### config.mk
export PLATFORM = ihp-sg13g2
export DESIGN_NAME = rv_wb_arbiter
export DESIGN_NICKNAME = d
export VERILOG_FILES = /design/src/rtl/rv_wb_arbiter.sv
export SDC_FILE = /design/constraint.sdc
export NUM_CORES = 1
export LEC_CHECK = 0
export BUFFER_PORTS_ARGS = -buffer_cell sg13g2_buf_1
export CORE_ASPECT_RATIO = 1.5
export CORE_MARGIN = 35
export CORE_UTILIZATION = 36
export CTS_CLUSTER_DIAMETER = 150
export CTS_CLUSTER_SIZE = 8
export DETAILED_ROUTE_END_ITERATION = 7
export GPL_ROUTABILITY_DRIVEN = 0
export PLACE_DENSITY = 0.67
export REMOVE_ABC_BUFFERS = 1
export SYNTH_ARGS = -nofsm -noshare
export SYNTH_HDL_FRONTEND = slang
export SYNTH_SLANG_ARGS = --single-unit
### constraint.sdc
create_clock -name i_clk -period 2.9 [get_ports i_clk]
set_input_delay 0.58 -clock i_clk [delete_from_list [all_inputs] [get_ports i_clk]]
set_output_delay 0.58 -clock i_clk [all_outputs]
set_load 0.01 [all_outputs]
### src/rtl/rv_wb_arbiter.sv
// Wishbone-classic arbiter: shares one bus master port between instruction fetch and load/store,
// with latched per-cycle address/control, a fetch starvation guard and a bus-timeout watchdog.
module rv_wb_arbiter #(
  parameter logic [31:0] RESET_ADDR       = 32'h0000_0000,
  parameter int unsigned IADDR_SPACE_BITS = 16,
  parameter int unsigned DATA_BURST_MAX   = 4,
  parameter int unsigned TIMEOUT_CYCLES   = 255
) (
  input  logic                        i_clk,
  input  logic                        i_reset_n,
  input  logic                        i_instr_req,
  input  logic [IADDR_SPACE_BITS-1:0] i_instr_addr,
  output logic                        o_instr_ack,
  output logic [31:0]                 o_instr_data,
  input  logic                        i_data_req,
  input  logic                        i_data_write,
  input  logic [31:0]                 i_data_addr,
  input  logic [31:0]                 i_data_wdata,
  input  logic [3:0]                  i_data_sel,
  output logic                        o_data_ack,
  output logic [31:0]                 o_data_rdata,
  output logic                        o_bus_err,
  output logic [31:0]                 o_wb_adr,
  output logic [31:0]                 o_wb_dat,
  input  logic [31:0]                 i_wb_dat,
  output logic                        o_wb_we,
  output logic [3:0]                  o_wb_sel,
  output logic                        o_wb_stb,
  output logic                        o_wb_cyc,
  input  logic                        i_wb_ack
);

  localparam int unsigned STREAK_W =
    ($clog2(DATA_BURST_MAX + 1) > 3) ? $clog2(DATA_BURST_MAX + 1) : 3;
  localparam int unsigned TMO_W =
    (TIMEOUT_CYCLES > 1) ? $clog2(TIMEOUT_CYCLES) : 1;
  localparam logic [STREAK_W-1:0] STREAK_MAX = STREAK_W'(DATA_BURST_MAX);
  localparam logic [TMO_W-1:0] TMO_LAST =
    TMO_W'((TIMEOUT_CYCLES == 0) ? 0 : TIMEOUT_CYCLES - 1);
  localparam logic        TMO_EN     = (TIMEOUT_CYCLES != 0);
  localparam logic [31:0] FETCH_MASK = 32'((64'd1 << IADDR_SPACE_BITS) - 64'd1);

  typedef enum logic [1:0] {
    S_IDLE  = 2'd0,
    S_INSTR = 2'd1,
    S_DATA  = 2'd2
  } state_t;

  state_t              r_state;
  logic [STREAK_W-1:0] r_streak;
  logic [TMO_W-1:0]    r_tmo_cnt;
  logic [31:0]         r_wb_adr;
  logic [31:0]         r_wb_dat;
  logic                r_wb_we;
  logic [3:0]          r_wb_sel;
  logic                r_wb_stb;
  logic                r_wb_cyc;

  logic                w_granted;
  logic                w_tmo;
  logic                w_done;
  logic                w_pick_data;
  logic                w_pick_instr;
  logic [31:0]         w_fetch_adr;
  logic [STREAK_W-1:0] w_streak_inc;

  assign w_granted    = (r_state != S_IDLE);
  assign w_tmo        = TMO_EN && w_granted && !i_wb_ack && (r_tmo_cnt == TMO_LAST);
  assign w_done       = w_granted && (i_wb_ack || w_tmo);
  // Data has priority unless fetch has been passed over DATA_BURST_MAX times in a row
  assign w_pick_data  = i_data_req && ((r_streak < STREAK_MAX) || !i_instr_req);
  assign w_pick_instr = !w_pick_data && i_instr_req;
  assign w_fetch_adr  = (RESET_ADDR & ~FETCH_MASK) | (32'(i_instr_addr) & FETCH_MASK);
  assign w_streak_inc = (r_streak == STREAK_MAX) ? STREAK_MAX : r_streak + STREAK_W'(1);

  // Completion is reported in the same cycle as the slave ack or the timeout
  assign o_instr_ack  = (r_state == S_INSTR) && (i_wb_ack || w_tmo);
  assign o_data_ack   = (r_state == S_DATA) && (i_wb_ack || w_tmo);
  assign o_instr_data = ((r_state == S_INSTR) && i_wb_ack) ? i_wb_dat : 32'h0;
  assign o_data_rdata = ((r_state == S_DATA) && i_wb_ack) ? i_wb_dat : 32'h0;
  assign o_bus_err    = w_tmo;

  assign o_wb_adr = r_wb_adr;
  assign o_wb_dat = r_wb_dat;
  assign o_wb_we  = r_wb_we;
  assign o_wb_sel = r_wb_sel;
  assign o_wb_stb = r_wb_stb;
  assign o_wb_cyc = r_wb_cyc;

  // Grant FSM with latched bus payload
  always_ff @(posedge i_clk or negedge i_reset_n) begin
    if (!i_reset_n) begin
      r_state   <= S_IDLE;
      r_streak  <= '0;
      r_tmo_cnt <= '0;
      r_wb_adr  <= '0;
      r_wb_dat  <= '0;
      r_wb_we   <= 1'b0;
      r_wb_sel  <= '0;
      r_wb_stb  <= 1'b0;
      r_wb_cyc  <= 1'b0;
    end else begin
      case (r_state)
        S_IDLE: begin
          if (w_pick_data) begin
            r_state   <= S_DATA;
            r_streak  <= i_instr_req ? w_streak_inc : '0;
            r_tmo_cnt <= '0;
            r_wb_adr  <= i_data_addr;
            r_wb_dat  <= i_data_wdata;
            r_wb_we   <= i_data_write;
            r_wb_sel  <= i_data_sel;
            r_wb_stb  <= 1'b1;
            r_wb_cyc  <= 1'b1;
          end else if (w_pick_instr) begin
            r_state   <= S_INSTR;
            r_streak  <= '0;
            r_tmo_cnt <= '0;
            r_wb_adr  <= w_fetch_adr;
            r_wb_we   <= 1'b0;
            r_wb_sel  <= 4'hF;
            r_wb_stb  <= 1'b1;
            r_wb_cyc  <= 1'b1;
          end
        end
        S_INSTR, S_DATA: begin
          if (w_done) begin
            r_state  <= S_IDLE;
            r_wb_we  <= 1'b0;
            r_wb_sel <= '0;
            r_wb_stb <= 1'b0;
            r_wb_cyc <= 1'b0;
          end else if (TMO_EN) begin
            r_tmo_cnt <= r_tmo_cnt + TMO_W'(1);
          end
        end
        default: begin
          r_state  <= S_IDLE;
          r_wb_stb <= 1'b0;
          r_wb_cyc <= 1'b0;
        end
      endcase
    end
  end

endmodule
### ihp-sg13g2_excerpts/config.mk
# Excerpt of ihp-sg13g2/config.mk
# The design's config.mk overrides what is set with ?=.
export DONT_USE_CELLS += \
sg13g2_lgcp_1 \
sg13g2_sighold \
sg13g2_slgcp_1 \
sg13g2_dfrbp_2
export IO_PLACER_V ?= Metal2
export IO_PLACER_H ?= Metal3
export CORE_MARGIN ?= 17.5
export PLACE_DENSITY ?= 0.65
export MIN_ROUTING_LAYER    ?= Metal2
export MAX_ROUTING_LAYER    ?= Metal5
### ihp-sg13g2_excerpts/tech.lef
# Excerpt of ihp-sg13g2/lef/sg13g2_tech.lef
LAYER Metal2
  TYPE ROUTING ;
  DIRECTION VERTICAL ;
  PITCH 0.48 ;
  WIDTH 0.20 ;
END Metal2
LAYER Metal3
  TYPE ROUTING ;
  DIRECTION HORIZONTAL ;
  PITCH 0.42 ;
  WIDTH 0.20 ;
END Metal3
LAYER Metal4
  TYPE ROUTING ;
  DIRECTION VERTICAL ;
  PITCH 0.48 ;
  WIDTH 0.20 ;
END Metal4
LAYER Metal5
  TYPE ROUTING ;
  DIRECTION HORIZONTAL ;
  PITCH 0.42 ;
  WIDTH 0.20 ;
END Metal5
# Excerpt of ihp-sg13g2/lef/sg13g2_stdcell.lef
SITE CoreSite
  CLASS CORE ;
  SIZE 0.48 BY 3.78 ;
END CoreSite
### ihp-sg13g2_excerpts/setRC.tcl
# Excerpt of ihp-sg13g2/setRC.tcl
# Resistance in kohm and capacitance in pF, per um of wire. Final timing uses extracted values instead.
set_layer_rc -layer Metal2 -resistance 2.53519E-03 -capacitance 1.69121E-04
set_layer_rc -layer Metal3 -resistance 1.54329E-03 -capacitance 1.82832E-04
set_layer_rc -layer Metal4 -resistance 6.31424E-04 -capacitance 1.66454E-04
set_layer_rc -layer Metal5 -resistance 6.84051E-04 -capacitance 8.57431E-05
set_wire_rc -signal -resistance 2.07259E-03 -capacitance 1.73072E-04
set_wire_rc -clock -resistance 2.48603E-03 -capacitance 1.44812E-04
### ihp-sg13g2_excerpts/cells.lib
/* An excerpt, not the whole library; the values are those that the flow read. It holds, for a
   selection of cell families, the type with the most total area after synthesis (run 1). Some cells
   of the worst setup path after synthesis (run 1) are included. Delay tables are given for some
   arcs of that path, cut to the rows and columns near its slews and loads. Other cells, attributes
   and tables are omitted. */
/* ihp-sg13g2/lib/sg13g2_stdcell_typ_1p20V_25C.lib */
library (sg13g2_stdcell_typ_1p20V_25C) {
  delay_model : table_lookup;
  capacitive_load_unit (1,pf);
  leakage_power_unit : "1pW";
  time_unit : "1ns";
  voltage_unit : "1V";
  nom_temperature : 25;
  nom_voltage : 1.2;
  operating_conditions (sg13g2_stdcell_typ_1p20V_25C) {
    process : 1;
    temperature : 25;
    voltage : 1.2;
  }
  lu_table_template (TIMING_DELAY_7x7ds1) {
    variable_1 : input_net_transition;
    variable_2 : total_output_net_capacitance;
  }
  cell (sg13g2_and2_1) {
    area : 9.072;
    cell_leakage_power : 137.61;
    pin (X) {
      direction : "output";
      function : "(A*B)";
      max_capacitance : 0.3;
      timing () {
        related_pin : "B";
        timing_sense : positive_unate;
        timing_type : combinational;
        cell_rise (TIMING_DELAY_7x7ds1) {
          index_1 ("0.0186, 0.0966, 0.174");
          index_2 ("0.001, 0.0234, 0.039");
          values ( \
            "0.0708644, 0.139707, 0.183297", \
            "0.101782, 0.171414, 0.21506", \
            "0.12286, 0.19369, 0.237393" \
          );
        }
      }
    }
    pin (A) {
      direction : "input";
      capacitance : 0.00254256;
    }
    pin (B) {
      direction : "input";
      capacitance : 0.00253612;
    }
  }
  cell (sg13g2_buf_1) {
    area : 7.2576;
    pin (X) {
      direction : "output";
      function : "A";
      max_capacitance : 0.3;
      timing () {
        related_pin : "A";
        timing_sense : positive_unate;
        timing_type : combinational;
        cell_rise (TIMING_DELAY_7x7ds1) {
          index_1 ("0.0966, 0.174");
          index_2 ("0.0234, 0.039");
          values ( \
            "0.149228, 0.192875", \
            "0.170779, 0.214343" \
          );
        }
      }
    }
    pin (A) {
      direction : "input";
      capacitance : 0.00226339;
    }
  }
  cell (sg13g2_dfrbpq_1) {
    area : 48.9888;
    cell_leakage_power : 510.516;
    pin (Q) {
      direction : "output";
      function : "IQ";
      max_capacitance : 0.3;
    }
    pin (CLK) {
      direction : "input";
      capacitance : 0.00276968;
    }
    pin (D) {
      direction : "input";
      capacitance : 0.00141962;
    }
    pin (RESET_B) {
      direction : "input";
      capacitance : 0.00508666;
    }
    ff (IQ,IQN) {
      clear : "RESET_B'";
      clocked_on : "CLK";
      next_state : "D";
    }
  }
  cell (sg13g2_inv_1) {
    area : 5.4432;
    pin (Y) {
      direction : "output";
      function : "!(A)";
      max_capacitance : 0.3;
      timing () {
        related_pin : "A";
        timing_sense : negative_unate;
        timing_type : combinational;
        cell_fall (TIMING_DELAY_7x7ds1) {
          index_1 ("0.0186, 0.0966");
          index_2 ("0.0234, 0.039");
          values ( \
            "0.0721482, 0.106608", \
            "0.11785, 0.155482" \
          );
        }
      }
    }
    pin (A) {
      direction : "input";
      capacitance : 0.00286745;
    }
  }
  cell (sg13g2_mux2_1) {
    area : 18.144;
    cell_leakage_power : 246.339;
    pin (X) {
      direction : "output";
      function : "(!S*A0)+(S*A1)";
      max_capacitance : 0.3;
    }
    pin (A0) {
      direction : "input";
      capacitance : 0.00278055;
    }
    pin (A1) {
      direction : "input";
      capacitance : 0.00288461;
    }
    pin (S) {
      direction : "input";
      capacitance : 0.00505031;
    }
  }
  cell (sg13g2_nand2_1) {
    area : 7.2576;
    cell_leakage_power : 81.2456;
    pin (Y) {
      direction : "output";
      function : "!(A*B)";
      max_capacitance : 0.3;
    }
    pin (A) {
      direction : "input";
      capacitance : 0.00288593;
    }
    pin (B) {
      direction : "input";
      capacitance : 0.00297812;
    }
  }
  cell (sg13g2_nor2_1) {
    area : 7.2576;
    pin (Y) {
      direction : "output";
      function : "!(A+B)";
      max_capacitance : 0.3;
      timing () {
        related_pin : "A";
        timing_sense : negative_unate;
        timing_type : combinational;
        cell_rise (TIMING_DELAY_7x7ds1) {
          index_1 ("0.0186, 0.0966");
          index_2 ("0.001, 0.0234");
          values ( \
            "0.0419479, 0.172917", \
            "0.0656106, 0.20404" \
          );
        }
      }
    }
    pin (A) {
      direction : "input";
      capacitance : 0.00304068;
    }
    pin (B) {
      direction : "input";
      capacitance : 0.00291906;
    }
  }
  cell (sg13g2_o21ai_1) {
    area : 9.072;
    cell_leakage_power : 126.64;
    pin (Y) {
      direction : "output";
      function : "!((A1+A2)*B1)";
      max_capacitance : 0.3;
    }
    pin (A1) {
      direction : "input";
      capacitance : 0.00337155;
    }
    pin (A2) {
      direction : "input";
      capacitance : 0.0033406;
    }
    pin (B1) {
      direction : "input";
      capacitance : 0.00320963;
    }
  }
}
== Cells and area after synthesis (run 1), for the excerpt's cell types ==
{| class="wikitable"
|+ Cells by type
! cell type !! number !! total area (µm²)
|-
| dfrbpq_1 || 83 || 4066.1
|-
| mux2_1 || 65 || 1179.4
|-
| and2_1 || 71 || 644.1
|-
| o21ai_1 || 39 || 353.8
|-
| nand2_1 || 29 || 210.5
|-
| inv_1 || 28 || 152.4
|-
| buf_1 || 9 || 65.3
|-
| nor2_1 || 3 || 21.8
|-
| other types (19) || 57 || 629.4
|-
| all cells || 384 || 7322.7
|}

== Worst setup path after synthesis (run 1), arc by arc ==
Ideal clock, no wire load.

* Path type: input-to-output
* Arrival at the input port: 0.5800 ns

{| class="wikitable"
|+ Arc by arc
! cell type !! timing arc !! transitions !! input slew (ns) !! load capacitance (pF) !! cell delay (ns) !! arrival at the output (ns)
|-
| inv_1 || A -> Y || rise -> fall || 0.0000 || 0.0261 || 0.0670 || 0.6470
|-
| nor2_1 || A -> Y || fall -> rise || 0.0800 || 0.0121 || 0.1281 || 0.7752
|-
| buf_1 || A -> X || rise -> rise || 0.1248 || 0.0259 || 0.1640 || 0.9392
|-
| and2_1 || B -> X || rise -> rise || 0.1143 || 0.0100 || 0.1347 || 1.0739
|}

* Arrival time: 1.0739 ns
* Data required time: 2.3200 ns
* Slack: 1.2461 ns

==> results.yml, run 1 <==
drt:
  ant_nets: 0
  wl_per_cell_um: 34.50
  firstDrtPassIters: 4
  wl_um: 23910
  drtIter0Drc: 208
  vias: 3721
  post-route-drc-count: 0
  viasPerCell: 5.369
clocking:
  cts.htree.levels: 4
  clockBufferDepth: 2
  ctsResizeCount: 0
  clk_pin_slew_worst_paths_ns: 0.03
  cts_buffers: 17
  post-cts-setup-buffers: 0
  clock-sinks: 83
  cts_tree: "built"
  cts-root-buf: "buf_8"
  clk_latency_ns: 0.30
  ctsHoldBuffers: 0
critical_path:
  path_class: "in -> out"
  critPathBufInv: 6
  cp.required_ns: 2.32
  rr_startpoint: "r_state[0]$_DFFE_PN0P_"
  path_common_cell: "buf_1"
  cp.arrival_ns: 1.68
  start_kind: "primary input"
  path_cells: "buf_1 > inv_1 > nor2_1 > buf_1 > buf_1 > buf_1 > and2_1 > buf_1"
  worstSetupEndpointType: "primary output"
  critPathSlowestCell: "buf_1"
  critPathTopFamily: "buffers and inverters"
  critical-path-max-stage-delay_ns: 0.18
  crit_start: "i_wb_ack"
  crit_fanout: 8
power:
  irDropWorstVdd_uv: 4655
  p_leak_nw: 673.5
  p_per_area_nw_per_um2: 487.8
sta:
  tightest_slew_ns: 0.3430
  hold_violations: 0
  fin_ws_ns: 0.6374
  finalMaxSlewViolations: 0
  skew_ns: 0.003134
  rsz0062_at_grt: "false"
  post-route-min-period_ns: 2.263
  relSlewSlack_pct: 86.32
  drv_fanout: 1
  timing.fmax_mhz: 442.0
  setup_viol: 0
  tns_ns: 0
  min_period_over_period_pct: 78.02
placed_design:
  placed_area_um2: 9286
  port_buffers: 259
  place_inst: 663
  dp_hpwl_um: 20750
  place_ws_ns: 0.6569
global_routing:
  grt_pass1_wl_um: 33280
  grt_pass1_vias: 3969
  use_metal2_pct: 16.29
  metal4_usage_pct: 0
  antenna_found_initial: 0
  grt-ovfl-total: 0
  use_metal3_pct: 12.18
  grt_max_degree: 17
  busiest_layer: "Metal2"
  grt_usage_pct: 7.023
floorplanning:
  boundaryPins: 260
  start_util_pct: 37.06
  die-area_um2: 45620
  tap-cell-count: 0
  core_region_area_um2: 19760
  die_w_um: 186.5
  die_h_um: 244.7
  rows: 45
run_status:
  run_status: "complete, but fails checks"
  violations: "fanout limit"
hold_path:
  min-delay-start: "o_wb_adr[28]$_DFFE_PN0P_"
  hold_path_class: "reg -> reg"
synth:
  synthTopCellsByArea: "dfrbpq_1 56%, mux2_1 16%, and2_1 8.8%"
  yosysTopAreaCell: "dfrbpq_1"
  ys_ff_latch: 83
  synthCells: 384
  yosysWarnings: 1
  syn_area_per_cell_um2: 19.07
  synth_cell_types: 27
  synth_top_area_share_pct: 55.53
  ys_seq_area_share_pct: 55.53
  syn_area_um2: 7323
finish:
  fin_cells: 693
  finalNetCount: 804
  finalInstanceArea_um2: 10110
  diodes: 0
  syn2layout_area_growth_pct: 38.01
  drive_gt1_share_pct: 3.030
flow_run:
  drv_cap: 0
layer usage:
layer	wire length, µm	vias up
Metal1	-	1971
Metal2	11630	1678
Metal3	11960	72
Metal4	316	0
Metal5	0	-
cells in the final DEF, fill, tap and decap left out:
master	n
a21o_1	1
a21oi_1	2
a221oi_1	1
a22oi_1	5
and2_1	71
and4_1	2
buf_1	299
buf_16	16
buf_2	1
buf_8	1
dfrbpq_1	83
inv_1	41
mux2_1	65
nand2_1	29
nand2_2	2
nand2b_1	1
nand3_1	9
nand3b_1	3
nand4_1	8
nor2_1	3
nor2_2	1
nor2b_1	3
nor3_1	4
o21ai_1	39
or2_1	1
or4_1	1
xor2_1	1
cells in the mapped netlist:
cell type and number:
xor2_1 1, nor2_2 1, nand2_1 29, nor2_1 3, a21o_1 1, mux2_1 65
or4_1 1, inv_1 28, nand2_2 2, and4_1 2, buf_1 9, nand3b_1 3
or2_1 1, nor3_1 4, a21oi_1 2, a221oi_1 1, buf_8 1, a22oi_1 5
nand4_1 8, nand3_1 9, and2_1 71, buf_2 6, o21ai_1 39, nor2b_1 3
nand2b_1 1, buf_4 5, dfrbpq_1 83
metrics by stage:
stage	power, mW	hold slack (ns)	util [%]
finish	4.930	0.2831	51.15
floorplan	3.113	0.2847	-
detailed placement	3.757	0.2753	47.00
CTS	4.990	0.2837	51.15
global placement	3.725	0.2711	47.00
global route	5.197	0.2923	51.15
worst paths after layout:
check	slack, ns	cells past startpoint	end
setup / recovery	0.64	8	o_data_rdata[4]
hold / removal	0.28	2	o_wb_adr[28]$_DFFE_PN0P_
setup reg to reg	1.33	7	o_wb_adr[30]$_DFFE_PN0P_
hold reg to reg	0.28	2	o_wb_adr[28]$_DFFE_PN0P_
max in group asynchronous	1.61	4	o_wb_adr[7]$_DFFE_PN0P_
min in group asynchronous	0.60	1	o_wb_dat[14]$_DFFE_PN0P_
final cells by class:
cell class | instances | area (µm²)
Clock buffer | 17 | 749.3
Clock inverter | 13 | 70.76
Fill cell | 1101 | 9653
Inverter | 28 | 152.4
Multi-Input combinational cell | 252 | 2889
Sequential cell | 83 | 4066
Timing Repair Buffer | 300 | 2179
registers in the layout (all words and copies together), names as in the netlist:
| name | flops |
|---|---|
| o_wb_dat | 32 |
| r_tmo_cnt | 8 |
| o_wb_cyc | 1 |
| o_wb_we | 1 |
| r_state | 2 |
| o_wb_sel | 4 |
| o_wb_adr | 32 |
| r_streak | 3 |
worst register-to-register path: stages, from the launching register on:
cell	delay, ns
dfrbpq_1	0.22
nor2_2	0.16
and2_1	0.20
nand2_2	0.17
buf_1	0.20
buf_1	0.18
buf_1	0.18
o21ai_1	0.12
kinds of logic (layout without fill, tap and decap cells):
logic type	after synthesis	after routing	share of synthesized area [%]
simple gates	138	138	16.95
flops	83	83	55.53
mux	65	65	16.11
buf+inv	49	358	5.030
compound gates	48	48	6.192
xor+xnor	1	1	0.1982
where the power goes:
part	total [mW]	switching, mW	internal, mW
Combinational	1.26	0.694	0.565
Sequential	2.46	0.194	2.27
Clock	1.21	0.373	0.838
(Power assumes the default switching activity.)
==> run 2, diff against run 1 <==
- PLACE_DENSITY: 0.67 -> 0.69
- clock period: 2.9 -> 1.9 ns (I/O delays scaled with it)
==> run 2 against run 1 <==
  * The flow still finishes with violations (fanout limit)
  * Sequential power rose by 52%
  * Wire length barely moved
  * Cell count rose by 1.2%
  * Sequential cell count did not move
  * Via count rose by 2.1%
  * Critical endpoint is now o_instr_data[8]
  * Largest power group unchanged
  * Highest routed layer unchanged
==> results.yml, run 2 (synthesis results as in run 1) <==
placed_design:
  port_buffers: 259
  place_ws_ns: 0.2330
  place_inst: 670
  dp_hpwl_um: 21010
drt:
  wl_per_cell_um: 34.09
  ant_nets: 0
  post-route-drc-count: 0
  wl_metal2_um: 11630
  metal3WireLength_um: 11700
  vias: 3800
  viasPerCell: 5.421
  firstDrtPassIters: 4
  metal4_length_um: 572
  drtIter0Drc: 253
  wl_um: 23900
clocking:
  cts_buffers: 17
  cts_tree: "built"
  clockBufferDepth: 2
  clk_latency_ns: 0.30
  cts-root-buf: "buf_8"
  clock-sinks: 83
  cts.htree.levels: 4
  clk_pin_slew_worst_paths_ns: 0.03
critical_path:
  cp.arrival_ns: 1.35
  crit_fanout: 8
  reg2reg_slack_ns: 0.53
  critical-path-max-stage-delay_ns: 0.22
  critPathSlowestCell: "dfrbpq_1"
  timing.rr.end: "o_wb_dat[12]$_DFFE_PN0P_"
  crit_start: "r_state[1]$_DFFE_PN0P_"
  cp.required_ns: 1.52
  rr_startpoint: "r_state[0]$_DFFE_PN0P_"
  path_class: "reg -> out"
  path_cells: "inv_1 > nand2_1 > nor2_1 > buf_1 > buf_1 > and2_1 > buf_1"
  ff2ff_path_depth: 5
  start_kind: "flip-flop"
  path_common_cell: "buf_1"
  worstSetupEndpointType: "primary output"
global_routing:
  grt_usage_pct: 7.062
  grt_max_degree: 17
  grt_pass1_vias: 3925
  grt-ovfl-total: 0
  grt_pass1_wl_um: 33240
  antenna_found_initial: 0
run_status:
  violations: "fanout limit"
  run_status: "complete, but fails checks"
finish:
  syn2layout_area_growth_pct: 39.25
  layout_common_cells: "302 x buf_1, 83 x dfrbpq_1, 71 x and2_1"
  diodes: 0
  final_core_util_pct: 51.61
  fin_cells: 701
  final_common_cell: "buf_1"
  regArea_um2: 4066
  finalNetCount: 812
  drive_gt1_share_pct: 3.852
  fillCellCount: 1098
  multi_input_area_um2: 2892
sta:
  drv_fanout: 1
  hold_violations: 0
  rsz0062_at_grt: "false"
  post-route-min-period_ns: 1.732
  setup_viol: 0
  relSlewSlack_pct: 86.45
  timing.fmax_mhz: 577.4
  tns_ns: 0
  min_period_over_period_pct: 91.15
  finalMaxSlewViolations: 0
  tightest_slew_ns: 0.3397
  fin_ws_ns: 0.1681
  skew_ns: 0.01528
power:
  combPwrFrac_pct: 25.9
  finalPower_mw: 7.550
  p_per_area_nw_per_um2: 740.4
  clkPwrFrac_pct: 24.4
  switching_share_pct: 25.51
  seqPwrFrac_pct: 49.7
  power.switching_mw: 1.926
  irDropWorstVdd_uv: 8712
  intPower_mw: 5.624
  p_leak_nw: 669.1
floorplanning:
  rows: 45
  die-area_um2: 45620
  start_util_pct: 37.06
  die_w_um: 186.5
  tap-cell-count: 0
  boundaryPins: 260
  core_region_area_um2: 19760
  die_h_um: 244.7
hold_path:
  min-delay-start: "i_data_addr[17]"
  hold_path_class: "in -> reg"
  hold_end: "o_wb_adr[17]$_DFFE_PN0P_"
  whs_path_depth: 3
flow_run:
  drv_cap: 0
==> run 2: metal layers <==
| layer | vias up | part of all wire (%) | GRT usage, % |
|---|---|---|---|
| Metal3 | 81 | 49 | 11.87 |
| Metal5 | - | 0 | 0 |
| Metal4 | 0 | 2.4 | 0.03885 |
| Metal1 | 1982 | - | - |
| Metal2 | 1737 | 49 | 16.82 |
==> run 2: through the flow <==
| step | hold slack (ns) | area (µm²) |
|---|---|---|
| floorplan | 0.2847 | 7107 |
| global placement | 0.2717 | 9366 |
| detailed placement | 0.2757 | 9366 |
| CTS | 0.2319 | 10190 |
| global route | 0.2012 | 10200 |
| finish | 0.2460 | 10200 |
==> run 2: critical path, delay by kind of cell, from the launching register on <==
family / cells / cell delay, ns
buffers and inverters: 4 / 0.52
DFF: 1 / 0.22
and+or+nand+nor: 3 / 0.32
==> run 2: worst max-delay path by stage <==
stage | endpoint | slack, ns
final | o_instr_data[8] | 0.17
after global routing | o_data_ack | 0.03
after CTS | o_data_ack | 0.06
after detailed placement | o_instr_data[8] | 0.23
after global placement | o_instr_data[13] | 0.29
after floorplan | o_wb_dat[0]$_DFFE_PN0P_ | -0.04
==> run 2: timing repair <==
action | CTS | global route
setup buffers | 0 | 1
endpoints found under the setup margin | 0 | 2
resized for setup | 0 | 1
hold buffers | 0 | 0
==> run 2: area by class of cell <==
type                            instances  area share (%)
Clock buffer                           17           7.349
Clock inverter                         13          0.6940
Inverter                               28           1.495
Multi-Input combinational cell        252           28.36
Sequential cell                        83           39.88
Timing Repair Buffer                  308           22.22
==> run 2: power by group through the flow <==
stage	sequential [mW]	combinational (mW)	clock, mW
final	3.75	1.95	1.84
after global routing	3.82	2.18	1.96
after CTS	3.76	2.01	1.88
after detailed placement	3.78	1.99	0
after global placement	3.74	1.96	0
after floorplan	3.87	0.883	0
